`config.mk`:
```
export PLATFORM = asap7
export DESIGN_NAME = mipi_img_window
export DESIGN_NICKNAME = d
export VERILOG_FILES = /design/src/rtl/mipi_img_window.sv
export SDC_FILE = /design/constraint.sdc
export NUM_CORES = 1
export LEC_CHECK = 0
export BUFFER_PORTS_ARGS = -buffer_cell BUFx4_ASAP7_75t_R
export CAP_MARGIN = 20
export CORE_MARGIN = 1
export CORE_UTILIZATION = 58
export CORNER = TC
export DETAILED_ROUTE_END_ITERATION = 10
export PLACE_DENSITY_LB_ADDON = 0.1
export SYNTH_ARGS = -nofsm -noshare
export SYNTH_HDL_FRONTEND = slang
export SYNTH_SLANG_ARGS = --single-unit
```
`constraint.sdc`:
```
# times in ps, capacitances in fF
create_clock -name img_clk -period 1200 [get_ports img_clk]
set_input_delay 120 -clock img_clk [delete_from_list [all_inputs] [get_ports img_clk]]
set_output_delay 120 -clock img_clk [all_outputs]
set_load 1 [all_outputs]
```
`src/rtl/mipi_img_window.sv`:
```
// Crops a rectangular window out of a deserialized MIPI pixel stream and measures
// the incoming line/frame geometry. Everything runs in the img_clk domain.
module mipi_img_window #(
    parameter int DATA_WIDTH = 10,
    parameter int DIM_WIDTH  = 16
) (
    input  logic                  img_clk,
    input  logic                  reset,
    input  logic                  enable,
    input  logic [DATA_WIDTH-1:0] dati,
    input  logic                  dvi,
    input  logic                  lvi,
    input  logic                  fvi,
    input  logic [DIM_WIDTH-1:0]  col_start,
    input  logic [DIM_WIDTH-1:0]  num_cols,
    input  logic [DIM_WIDTH-1:0]  row_start,
    input  logic [DIM_WIDTH-1:0]  num_rows,
    output logic [DATA_WIDTH-1:0] dato,
    output logic                  dvo,
    output logic                  lvo,
    output logic                  fvo,
    output logic [DIM_WIDTH-1:0]  meas_cols,
    output logic [DIM_WIDTH-1:0]  meas_rows,
    output logic [DIM_WIDTH-1:0]  frame_count
);

    typedef enum logic [1:0] {
        ST_DISARMED = 2'd0,
        ST_ARMED    = 2'd1,
        ST_FRAME    = 2'd2
    } state_t;

    localparam logic [DIM_WIDTH-1:0] DIM_MAX = '1;

    state_t state_q, state_d;

    logic                  fvi_q, lvi_q;
    logic                  en_q, en_d;
    logic [DIM_WIDTH-1:0]  col_start_q, col_start_d;
    logic [DIM_WIDTH-1:0]  num_cols_q, num_cols_d;
    logic [DIM_WIDTH-1:0]  row_start_q, row_start_d;
    logic [DIM_WIDTH-1:0]  num_rows_q, num_rows_d;
    logic [DIM_WIDTH-1:0]  col_cnt_q, col_cnt_d;
    logic [DIM_WIDTH-1:0]  row_cnt_q, row_cnt_d;
    logic [DATA_WIDTH-1:0] dato_q, dato_d;
    logic                  dvo_q, dvo_d;
    logic                  lvo_q, lvo_d;
    logic                  fvo_q, fvo_d;
    logic [DIM_WIDTH-1:0]  meas_cols_q, meas_cols_d;
    logic [DIM_WIDTH-1:0]  meas_rows_q, meas_rows_d;
    logic [DIM_WIDTH-1:0]  frame_count_q, frame_count_d;

    logic frame_start, frame_end;
    logic in_frame, latch_win, frame_done;
    logic line_start, line_end, frame_act, pix_ok;
    logic row_hit, col_hit, win_ok;
    logic [DIM_WIDTH-1:0] col_cur, row_after_line;

    assign frame_start = fvi & ~fvi_q;
    assign frame_end   = ~fvi & fvi_q;

    // ---------------- FSM: state register ----------------
    always_ff @(posedge img_clk) begin
        if (reset) begin
            state_q <= ST_DISARMED;
        end else begin
            state_q <= state_d;
        end
    end

    // ---------------- FSM: next state ----------------
    always_comb begin
        state_d = state_q;
        case (state_q)
            ST_DISARMED: if (!fvi)        state_d = ST_ARMED;
            ST_ARMED:    if (frame_start) state_d = ST_FRAME;
            ST_FRAME:    if (frame_end)   state_d = ST_ARMED;
            default:                      state_d = ST_DISARMED;
        endcase
    end

    // ---------------- FSM: decoded outputs ----------------
    always_comb begin
        in_frame   = (state_q == ST_FRAME);
        latch_win  = (state_q == ST_ARMED) & frame_start;
        frame_done = in_frame & frame_end;
    end

    // ---------------- datapath next-state ----------------
    always_comb begin
        line_start = in_frame & lvi & ~lvi_q;
        line_end   = in_frame & ~lvi & lvi_q;
        // The frame-end cycle already counts as outside the frame for pixels and lvo.
        frame_act  = in_frame & fvi;
        pix_ok     = frame_act & lvi & dvi;

        en_d        = latch_win ? enable    : en_q;
        col_start_d = latch_win ? col_start : col_start_q;
        num_cols_d  = latch_win ? num_cols  : num_cols_q;
        row_start_d = latch_win ? row_start : row_start_q;
        num_rows_d  = latch_win ? num_rows  : num_rows_q;

        col_cur   = line_start ? '0 : col_cnt_q;
        col_cnt_d = col_cur;
        if (pix_ok && (col_cur != DIM_MAX)) begin
            col_cnt_d = col_cur + DIM_WIDTH'(1);
        end

        row_after_line = row_cnt_q;
        if (line_end && (row_cnt_q != DIM_MAX)) begin
            row_after_line = row_cnt_q + DIM_WIDTH'(1);
        end
        row_cnt_d = latch_win ? '0 : row_after_line;

        // Window bounds are evaluated one bit wider so start+size never wraps.
        row_hit = ({1'b0, row_cnt_q} >= {1'b0, row_start_q}) &&
                  ({1'b0, row_cnt_q} <  ({1'b0, row_start_q} + {1'b0, num_rows_q}));
        col_hit = ({1'b0, col_cur} >= {1'b0, col_start_q}) &&
                  ({1'b0, col_cur} <  ({1'b0, col_start_q} + {1'b0, num_cols_q}));
        win_ok  = en_q & (|num_cols_q) & (|num_rows_q);

        dvo_d  = pix_ok & row_hit & col_hit & win_ok;
        lvo_d  = frame_act & lvi & row_hit & win_ok;
        fvo_d  = fvi & (state_d == ST_FRAME) & en_d;
        dato_d = dvo_d ? dati : dato_q;

        meas_cols_d   = line_end   ? col_cnt_q      : meas_cols_q;
        meas_rows_d   = frame_done ? row_after_line : meas_rows_q;
        frame_count_d = frame_done ? frame_count_q + DIM_WIDTH'(1) : frame_count_q;
    end

    // ---------------- datapath registers ----------------
    always_ff @(posedge img_clk) begin
        if (reset) begin
            fvi_q         <= 1'b0;
            lvi_q         <= 1'b0;
            en_q          <= 1'b0;
            col_start_q   <= '0;
            num_cols_q    <= '0;
            row_start_q   <= '0;
            num_rows_q    <= '0;
            col_cnt_q     <= '0;
            row_cnt_q     <= '0;
            dato_q        <= '0;
            dvo_q         <= 1'b0;
            lvo_q         <= 1'b0;
            fvo_q         <= 1'b0;
            meas_cols_q   <= '0;
            meas_rows_q   <= '0;
            frame_count_q <= '0;
        end else begin
            fvi_q         <= fvi;
            lvi_q         <= lvi;
            en_q          <= en_d;
            col_start_q   <= col_start_d;
            num_cols_q    <= num_cols_d;
            row_start_q   <= row_start_d;
            num_rows_q    <= num_rows_d;
            col_cnt_q     <= col_cnt_d;
            row_cnt_q     <= row_cnt_d;
            dato_q        <= dato_d;
            dvo_q         <= dvo_d;
            lvo_q         <= lvo_d;
            fvo_q         <= fvo_d;
            meas_cols_q   <= meas_cols_d;
            meas_rows_q   <= meas_rows_d;
            frame_count_q <= frame_count_d;
        end
    end

    assign dato        = dato_q;
    assign dvo         = dvo_q;
    assign lvo         = lvo_q;
    assign fvo         = fvo_q;
    assign meas_cols   = meas_cols_q;
    assign meas_rows   = meas_rows_q;
    assign frame_count = frame_count_q;

endmodule

```
# After elaboration in Yosys (flattened, before gate mapping)
# Index checks and enable logic that the tools add are counted.
[op_classes]
mul = 0
bitwise_logic = 24
addsub = 5
n_shift = 0
n_eq_ne = 5
muxes = 8
n_lt_le_gt_ge = 4
div_mod_pow = 0
reduce_logical = 8
[ops]
columns = ["cell", "count"]
rows = [
  ["adder 16 x 1 -> 16 bit (second input constant)", 3],
  ["two-way mux 16 bit", 3],
  ["adder 16 x 16 -> 17 bit", 2],
  ["< comparator 16 x 17 -> 1 bit", 2],
  [">= comparator 16 bit", 2],
  ["!= test 16 bit (second input constant)", 2],
  ["OR reduction 16 bit", 2],
  ["bitwise AND 1 bit", 20],
  ["two-way mux 2 bit", 3],
  ["one-hot mux 2 bit (3 select lines)", 1],
  ["equality test 2 bit (second input constant)", 2],
  ["logical AND 1 bit", 4],
  ["inverter 1 bit", 4],
  ["equality test 2 x 1 -> 1 bit (second input constant)", 1],
  ["logical NOT 2 bit", 1],
  ["OR reduction 2 bit", 1],
  ["two-way mux 1 bit", 1],
]
[totals]
ram_bits = 0
mem_count = 0
reg_bits = 162
out_inout_bits = 61
latchBits = 0
mem_bits_ro = 0
wordCells = 71
in_bits = 80

# Logic depth before layout (Yosys ltp)
# Gate-level depths: netlist (run 1).
[logic_depth]
depth_word = 8
ltp_mapped = 15
mapped_depth_nobuf = 14

# Worst setup path after synthesis (run 1)
# No wires, ideal clock.
[synth_timing]
kind = "input to register"
startpoint = "input port fvi"
endpoint = "register frame_count_q[15] (netlist: frame_count[15])"
required_time_ps = 1185.2
setup_time_ps = 14.8
arrival_time_ps = 553.6
path_slack_ps = 631.6
n_path_buf = 2
cell_stages = 13
cell_sequence = "BUFx2 OR4x1 BUFx3 OR3x1 OR2x2 OR3x1 OR3x1 OR3x1 OR3x1 OR3x1 OR3x1 XNOR2x1 AND2x4"
[synth_via]
elab_chain_cells = 3
[synth_lines]
columns = ["item", "line_no", "text"]
rows = [
  ["start: declaration", "13", "input logic fvi,"],
  ["inverter 1 bit", "60", "assign frame_end = ~fvi & fvi_q;"],
  ["bitwise AND 1 bit", "60", ""],
  ["bitwise AND 1 bit", "86", "frame_done = in_frame & frame_end;"],
  ["end signal: assignment", "167", "frame_count_q <= frame_count_d;"],
  ["end: declaration", "51", "logic [DIM_WIDTH-1:0] frame_count_q, frame_count_d;"],
]
# No other way between the ends.
# A chain may end at the register's enable or synchronous reset.

# Final worst setup path (run 1)
[layout_timing]
startpoint = "register state_q[0]"
endpoint = "register frame_count_q[15] (netlist: frame_count[15])"
[layout_via]
elab_chain_cells = 2
[layout_lines]
columns = ["item", "line_no", "text"]
rows = [
  ["start: declaration", "35", "state_t state_q, state_d;"],
  ["start signal: assignment", "67", "state_q <= state_d;"],
  ["equality test 2 bit", "84", "in_frame = (state_q == ST_FRAME);"],
  ["bitwise AND 1 bit", "86", ""],
]
# No other way between the ends.

==> results of run 1 <==
==> kinds of logic (layout without fill, tap and decap cells) <==
group	after synthesis	count (layout)	share of synthesized area
xor gates and xnor gates	100	100	0.105
adders and majority gates	37	37	0.0327
AOI/OAI and AO/OA	304	304	0.239
and+or+nand+nor	405	405	0.241
buffers and inverters	203	303	0.0734
DFF	162	162	0.309
==> cell usage in the layout, fill, tap and decap left out, types with 13 or more instances in the layout <==
master	instances
OA211x2	127
INVx1	125
DFFHQNx1	162
XNOR2x2	63
NOR2x1	18
OA21x2	29
AOI21x1	13
OR4x1	16
AND4x1	16
BUFx4	141
OAI21x1	26
NAND2x1	137
XOR2x2	36
AND3x1	40
OR2x2	57
AO21x1	42
MAJx2	35
AND2x2	65
BUFx10	17
OR3x1	34
==> power by group <==
part	switching, mW	internal [mW]
clock	0.0692	0.102
sequential	0.00870	0.166
combinational	0.0262	0.0370
==> how the worst max path moves through the flow <==
| stage | startpoint | endpoint | slack (ps) | cells after the start |
|---|---|---|---|---|
| final | state_q[0] | frame_count[15] | 594 | 13 |
| after global routing | state_q[0] | frame_count[15] | 573 | 13 |
| after CTS | state_q[0] | frame_count[15] | 599 | 13 |
| after floorplan | fvi | frame_count[15] | 632 | 13 |
| after global placement | fvi | frame_count[15] | 564 | 13 |
| after detailed placement | fvi | frame_count[15] | 557 | 13 |
==> layer usage <==
layer  GRT usage  wire, µm  vias up
M1             -         -     4360
M2         0.297      1420     5938
M3         0.183      1290      632
M4        0.0433       357       52
M5        0.0201        44        0
M6             0         0        0
M7             0         0        -
==> cell type report <==
class	instances	area, µm²
sequential	162	47.2
clock inverter	7	1.43
tap	118	3.44
multi-input combinational	846	94.6
inverter	127	5.61
clock buffer	25	5.58
fill	1335	85.5
timing repair buffer	144	14.7
==> state kept, by name, summed over array words and instances (netlist names), 2 cells and up <==
signal and flops:
row_start_q 16, num_cols_q 16, state_q 2, frame_count 16, meas_cols 16, col_start_q 16
dato 10, row_cnt_q 16, col_cnt_q 16, meas_rows 16, num_rows_q 16
==> per-stage QoR <==
step                 util  power (mW)  std cells  hold slack [ps]  cell area (µm²)
finish              0.669       0.409       1429             54.0              173
global route        0.669       0.417       1429             49.9              173
floorplan               -       0.232       1211             66.1              153
CTS                 0.669       0.410       1429             52.0              173
detailed placement  0.642       0.243       1397             68.3              166
global placement    0.642       0.243       1397             69.1              166
==> impl_results.md, run 1 <==
* Root buffer cell: BUFx4
* CP most frequent cell: OR3x1
* TritonCTS Buffers at 17
* DP Wirelength at 2350 µm
* Top FF cell, synth: DFFHQNx1
* Avg Cell Area, Syn at about 0.13 µm²
* Post-cts repair resize count at 0
* All-Layer GR Usage at 0.110
* Final WL at ~3100 µm
* Post-CTS Setup Bufs at 0
* Proportion of layout cells with a drive suffix above 1 at 0.470
* Drt wl/cell at roughly 2.2 µm
* Row cnt at 59
* R2R setup slack at between 500 and 600 ps
* Slowest Stage Delay on Critical Path at ~90 ps
* Via density at 7.69
* Initial Utilization at 0.593
* Distinct cell type count after synthesis at 43
* Largest net degree at the start of global routing at 111
* Peak Freq at ~1600 MHz
* Crit-path slowest cell: DFFHQNx1
* Nets at around 1400
* Crit Path Max Fanout at 35
* Drt pass-1 iters at 4
* Worst hold start: reset
* Top-area cell type share of the netlist area at 0.309
* DIE HEIGHT at roughly 18 µm
* #FFs+latches synth at 162
* Mapped Cells at 1211
* Worst IR drop on VDD at about 1600 µV
* Tcrit/Tclk final at 0.505
* Required time of the worst setup path at 1279 ps
* Top Ports at around 140
* CTS Buffer Depth at 2
* Drt drc at 0
* Slew HR at 0.210
* RePlAce Congestion at just under 0.6
* H-tree levels at 4
* Antenna diodes at 0
* Core ar. at 258 µm²
* Hold endpoint: col_cnt_q[5]
* Final min period at between 600 and 700 ps
* Syn. warnings at 1
* Layout area overhead at 12.8%
* Final clock skew at about 7.2 ps
* Worst-path cell chain: INVx3 > OR4x1 > BUFx3 > OR3x1 > OR2x2 > OR3x1 > OR3x1 > OR3x1 > OR3x1 > OR3x1 > OR3x1 > XNOR2x1 > AND2x4
* Final hold vios at 0
* RR Startpoint: state_q[0]
* P_leak at approximately 180 nW
* GRT overflow at 0
* Crit path buf inv count at 2
* Max Cap Violations at 0
* Hold Path Depth at 2
* Worst setup SP type: register
* Pins Over Slew Limit at 0
* Routed Antenna Nets at 0
* Arrival time at the worst endpoint at around 690 ps
* Total negative setup slack at 0 ps
* Crit Path Class: reg -> reg
* Clock Latency Late Sink at ~87 ps
* Setup violations, final at 0
* Crit-path leading delay family: simple AND/OR/NAND/NOR gates
* Worst Max-Slew Pin Slew at 253 ps
* Die Width at roughly 18 µm
* RSZ-0062 raised after global routing: no
* CTS tree: done
* Syn Nets at 1293
* CTS Hold Bufs at 0
* PwrDens at 2370 nW/µm²
* RR Endpoint: frame_count[15]
* Port-buffer cells at between 100 and 150
* Worst Setup End Kind: register
* Initial DRC Count at ~250
* Setup WS post-layout at ~590 ps
* Status: completed
* Mapped Area at ~150 µm²
* Full die area at about 330 µm²
* Most common cell in the netlist: DFFHQNx1
* Worst slack at placement at 557 ps
* Number of global-route vias before repair at between 9000 and 10000
* Register-to-Register Path Depth at 13
* Via count at 11000
* Area contributors post-synth: DFFHQNx1, OA211x2, NAND2x1
* Clk sinks at 162
* CTS clock-pin slew for the worst setup and hold paths at around 18 ps
* Min-delay worst type: in -> reg
* Fraction of registers with async set/reset at 0
* Synth cell count leaders: DFFHQNx1, NAND2x1, OA211x2, INVx1, BUFx2
* Seq/Total Area, Yosys at 0.309
* Cell taking the most area after synthesis: DFFHQNx1
* Wire length of the first global-routing pass at ~4900 µm
No activity file was read; power rests on OpenSTA's default activity.
==> run 2, diff against run 1 <==
--- a/config.mk
+++ b/config.mk
@@ -8,7 +8,7 @@
 export BUFFER_PORTS_ARGS = -buffer_cell BUFx4_ASAP7_75t_R
 export CAP_MARGIN = 20
 export CORE_MARGIN = 1
-export CORE_UTILIZATION = 58
+export CORE_UTILIZATION = 54
 export CORNER = TC
 export DETAILED_ROUTE_END_ITERATION = 10
 export PLACE_DENSITY_LB_ADDON = 0.1
==> constraint.sdc (replaced) <==
# times in ps, capacitances in fF
create_clock -name img_clk -period 520 [get_ports img_clk]
set_input_delay 52 -clock img_clk [delete_from_list [all_inputs] [get_ports img_clk]]
set_output_delay 52 -clock img_clk [all_outputs]
set_load 1 [all_outputs]
==> run 2 against run 1 <==
  * Count of clock-buffer cells in the layout shrank 3
  * Sequential power grew 130%
  * Combinational power grew to 2.6 times the previous value
  * Maximum frequency grew 19%
  * Total power grew 130%
  * Die area grew 6.6%
  * Flip-flop and latch count is the same
  * Cell area grew 4.4%
  * Non-clock buffer count grew 87
  * Via count grew 4.3%
  * Utilization shrank 2.8 points
==> impl_results.md, run 2 (synthesized netlist as in run 1, its figures left out) <==
* P_leak at 191 nW
* Net Sw Power at roughly 0.25 mW
* Pins Over Slew Limit at 0
* Wire length of the first global-routing pass at 5050 µm
* Cell Int Power at 0.688 mW
* Worst slack at placement at -17.7 ps
* Antenna diodes at 0
* Worst Setup SP: num_rows_q[0]
* Routed wl M3 at between 1000 and 1500 µm
* Max Cap Violations at 0
* CTS Buffer Depth at 2
* RePlAce Congestion at 0.605
* Worst-path cell chain: OR2x2 > FAx1 > INVx1 > MAJx2 > OA21x2 > OR4x1 > AND2x2 > XNOR2x2 > OA211x2 > OR5x1 > AO21x1 > OA21x2 > AO21x1 > OA211x2
* Initial DRC Count at around 280
* Drt drc at 0
* Clk sinks at ~160
* Crit path buf inv count at 1
* Proportion of layout cells with a drive suffix above 1 at 0.506
* Routed Antenna Nets at 0
* Row cnt at slightly above 60
* Full die area at approximately 350 µm²
* Via count at ~11000
* Min-delay worst type: in -> reg
* Multi-input logic area at roughly 95 µm²
* Final clock skew at about 6.2 ps
* Crit Path Class: reg -> reg
* Setup WS post-layout at between 10 and 15 ps
* Worst Max-Slew Pin Slew at ~270 ps
* Crit-path slowest cell: DFFHQNx1
* Die Width at approximately 19 µm
* Worst hold start: row_start[9]
* Worst setup SP type: register
* TritonCTS Buffers at 17
* Worst IR drop on VDD at roughly 2700 µV
* Register-to-Register Path Depth at 14
* Slowest Stage Delay on Critical Path at 53 ps
* Final hold vios at 0
* Routed wl M4 at roughly 400 µm
* Drt wl/cell at 2.17 µm
* Status: completed
* Root buffer cell: BUFx4
* Required time of the worst setup path at 597 ps
* DIE HEIGHT at about 19 µm
* Hold Path Depth at 2
* Arrival time at the worst endpoint at between 500 and 600 ps
* All-Layer GR Usage at 0.110
* Final Non-Filler Cells at 1524
* Slew HR at 0.146
* CTS clock-pin slew for the worst setup and hold paths at between 15 and 20 ps
* Core ar. at around 280 µm²
* Stages on the worst setup path at 14
* Number of global-route vias before repair at 9921
* Most frequent cells in the layout: DFFHQNx1, BUFx4, NAND2x1
* Final min period at between 500 and 600 ps
* Final WL at between 3000 and 4000 µm
* Clk pwr share at 0.403
* GRT overflow at 0
* Crit-path leading delay family: compound AO/OA/AOI/OAI gates
* Layout area overhead at 17.7%
* PwrDens at 5220 nW/µm²
* Clock Latency Late Sink at a little under 90 ps
* DP Wirelength at roughly 2500 µm
* Initial Utilization at 0.544
* Top Ports at about 140
* Port-buffer cells at 140
* Setup violations, final at 0
* Via density at approximately 7.5
* Post-Place Cells at between 1000 and 1500
* Sequential power share at 0.421
* FF+latch area at between 40 and 50 µm²
* Switching share of power at 0.269
* RR Startpoint: num_rows_q[0]
* Largest net degree at the start of global routing at 100
* Final core occ at 0.641
* Nets at 1469
* H-tree levels at 4
* Peak Freq at ~2000 MHz
* Combinational power share at 0.176
* Fill cells at 1521
* Drt pass-1 iters at 4
* Tcrit/Tclk final at 0.979
* Commonest non-fill, non-tap cell in the layout: DFFHQNx1
* CTS tree: done
* Crit Path Max Fanout at 7
* Wl on M2 at 1470 µm
* Worst Setup End Kind: register
run 2: worst register-to-register path, stage by stage (launching register included):
cell and delay (ps):
DFFHQNx1 53, OR2x2 31, FAx1 31, INVx1 18
MAJx2 32, OA21x2 26, OR4x1 44, AND2x2 24
XNOR2x2 29, OA211x2 32, OR5x1 47, AO21x1 30
OA21x2 39, AO21x1 30, OA211x2 35
run 2: per-stage QoR:
step / hold WS, ps / TNS (ps) / area (µm²) / total power, mW
after global placement: 68.4 / -115 / 170 / 0.567
after CTS: 0.770 / 0 / 177 / 0.938
after global routing: 0.0105 / -4.77 / 180 / 0.963
after detailed placement: 68.4 / -174 / 170 / 0.568
final: 4.67 / 0 / 180 / 0.941
after floorplan: 46.7 / 0 / 153 / 0.535
run 2: repair_timing:
item,CTS,global route
endpoints found under the setup margin,10,10
resized for setup,3,1
pin swaps,3,5
hold endpoints to repair,5,35
setup buffers,2,3
hold buffers,4,35
cloned,1,1
run 2: routing by layer:
metal,track usage,share of wire,vias up
M7,0,0,-
M1,-,-,4539
M6,0,0.00030,0
M5,0.0205,0.018,2
M2,0.291,0.45,6129
M4,0.0480,0.12,68
M3,0.182,0.42,712
run 2: cell type report:
type / count / share of cell area
Clock buffer: 22 / 0.0269
Tap cell: 124 / 0.0201
Inverter: 127 / 0.0312
Timing Repair Buffer: 231 / 0.122
Clock inverter: 10 / 0.0113
Sequential cell: 162 / 0.262
Multi-Input combinational cell: 848 / 0.527
run 2: worst paths after layout:
path / endpoint / slack, ps
worst max-delay path: dato[6] / 11
worst min-delay path: row_start_q[9] / 5
worst max register to register: dato[6] / 11
worst min register to register: frame_count[14] / 69
run 2: power by group through the flow:
stage / sequential (mW) / clock, mW / combinational, mW
6_report: 0.396 / 0.379 / 0.166
5_1_grt: 0.396 / 0.394 / 0.173
4_1_cts: 0.396 / 0.382 / 0.160
3_5_place_dp: 0.409 / 0 / 0.159
3_3_place_gp: 0.409 / 0 / 0.158
2_1_floorplan: 0.405 / 0 / 0.130
==> run 3, diff against run 2 <==
--- a/config.mk
+++ b/config.mk
@@ -8,7 +8,7 @@
 export BUFFER_PORTS_ARGS = -buffer_cell BUFx4_ASAP7_75t_R
 export CAP_MARGIN = 20
 export CORE_MARGIN = 1
-export CORE_UTILIZATION = 54
+export CORE_UTILIZATION = 50
 export CORNER = TC
 export DETAILED_ROUTE_END_ITERATION = 10
 export PLACE_DENSITY_LB_ADDON = 0.1
==> run 3 against run 2 <==
  * Flip-flop and latch count stayed put
  * Utilization is 4.4 points lower
  * Via count is 1.3% lower
  * Final cell count hardly changed
  * Clock power is 4% higher
  * Critical path depth is 1 lower
  * Largest cell class unchanged
==> impl_results.md, run 3 (synthesized netlist as in run 1, its figures left out) <==
* Final WL at roughly 3300 µm
* RePlAce Congestion at just under 0.6
* Routed Antenna Nets at 0
* Pins Over Slew Limit at 0
* Tcrit/Tclk final at 0.976
* Drt pass-1 iters at 5
* Placed cell area at roughly 170 µm²
* Clk pwr share at 0.412
* Status: completed
* Cell Int Power at between 0.7 and 0.8 mW
* Die Width at around 20 µm
* All-Layer GR Usage at 0.103
* Row cnt at 64
* Crit Path Class: reg -> reg
* Max Cap Violations at 0
* Drt wl/cell at 2.19 µm
* Proportion of layout cells with a drive suffix above 1 at 0.505
* Slowest Stage Delay on Critical Path at 74 ps
* Initial DRC Count at 255
* Final clock skew at 5.85 ps
* Final instance area at 180 µm²
* Final Non-Filler Cells at roughly 1500
* Slew HR at 0.300
* Core ar. at ~300 µm²
* Crit-path slowest cell: DFFHQNx2
* Total negative setup slack at 0 ps
* Via count at about 11000
* Most frequent cells in the layout: DFFHQNx1, BUFx4, NAND2x1
* FF+latch area at 47.3 µm²
* Worst Setup End Kind: register
* Initial Utilization at 0.508
* Final min period at around 500 ps
* CTS clock-pin slew for the worst setup and hold paths at a little under 20 ps
* Layout area overhead at 17.6%
* Top Ports at 141
* Switching share of power at 0.257
* DIE HEIGHT at between 15 and 20 µm
* Combinational power share at 0.172
* Wire length of the first global-routing pass at about 5100 µm
* Port-buffer cells at 140
* Drt drc at 0
* Nets at 1467
* Final hold vios at 0
* Min-delay worst type: in -> reg
* CTS tree: done
* Setup violations, final at 0
* Crit-path leading delay family: compound AO/OA/AOI/OAI gates
* Clk sinks at around 160
* Via density at between 7 and 8
* Worst-path cell chain: OA211x2 > OR5x1 > AO21x1 > AND3x1 > OR3x1 > AO22x1 > OA211x2 > OR5x1 > AO21x1 > OA21x2 > BUFx6f > AO21x1 > OA211x2
* PwrDens at ~5300 nW/µm²
* Full die area at between 300 and 400 µm²
* GRT overflow at 0
* Worst Max-Slew Pin Slew at roughly 220 ps
* TritonCTS Buffers at 17
* Antenna diodes at 0
* CTS Buffer Depth at 2
* Crit path buf inv count at 1
* P_leak at 192 nW
* Worst setup SP type: register
* Post-Place Cells at 1457
* Clock Latency Late Sink at just under 90 ps
* Required time of the worst setup path at 599 ps
* Peak Freq at around 2000 MHz
* Final Hold Slack at approximately 4.5 ps
* Commonest non-fill, non-tap cell in the layout: DFFHQNx1
* DP Wirelength at 2550 µm
* Root buffer cell: BUFx4
* RSZ-0062 raised after global routing: no
* Number of global-route vias before repair at 9774
* H-tree levels at 4
* Multi-input logic area at approximately 95 µm²
* Sequential power share at 0.416
* Largest net degree at the start of global routing at 87
* Arrival time at the worst endpoint at about 600 ps
* Net Sw Power at roughly 0.24 mW
* Fill cells at about 1600
* Worst IR drop on VDD at about 2300 µV
* Crit Path Max Fanout at 12
## run 3: final cells by class
cell class | count | share of cell area
repair buffers | 231 | 0.122
well taps | 128 | 0.0207
clock buffers | 23 | 0.0302
inverters | 127 | 0.0312
flip-flops and latches | 162 | 0.263
multi-input cells | 846 | 0.526
clock inverters | 8 | 0.00713
## run 3: worst paths after layout
check | to | cells past startpoint | slack (ps) | startpoint
worst max-delay path | dato[7] | 13 | 12 | num_rows_q[1]
worst min-delay path | num_rows_q[2] | 2 | 5 | num_rows[2]
worst max register to register | dato[7] | 13 | 12 | num_rows_q[1]
worst min register to register | frame_count[14] | 2 | 69 | frame_count[14]
## run 3: per-layer routing
layer / up-vias / GRT usage / wire length [µm]
M1: 4531 / - / -
M3: 597 / 0.168 / 1340
M4: 54 / 0.0344 / 310
M7: - / 0 / 0
M6: 0 / 0 / 0
M2: 6118 / 0.287 / 1630
M5: 0 / 0.0205 / 54
## run 3: through the flow
step | setup WS (ps) | power [mW] | util
floorplan | 10.9 | 0.535 | -
global placement | 9.74 | 0.568 | 0.565
detailed placement | 6.72 | 0.569 | 0.565
CTS | 4.78 | 0.953 | 0.588
global route | 0.181 | 0.974 | 0.597
finish | 12.5 | 0.954 | 0.597
## run 3: power groups by stage
stage / sequential, mW / combinational [mW] / clock [mW]
finish: 0.396 / 0.164 / 0.393
global route: 0.397 / 0.171 / 0.407
CTS: 0.397 / 0.160 / 0.396
detailed placement: 0.410 / 0.159 / 0
global placement: 0.409 / 0.159 / 0
floorplan: 0.405 / 0.130 / 0
## run 3: timing repair
action	4_1_cts	5_1_grt
gates resized for setup	0	5
endpoints found under the setup margin	0	11
hold endpoints to repair	6	30
setup buffers	0	3
hold buffers	4	30
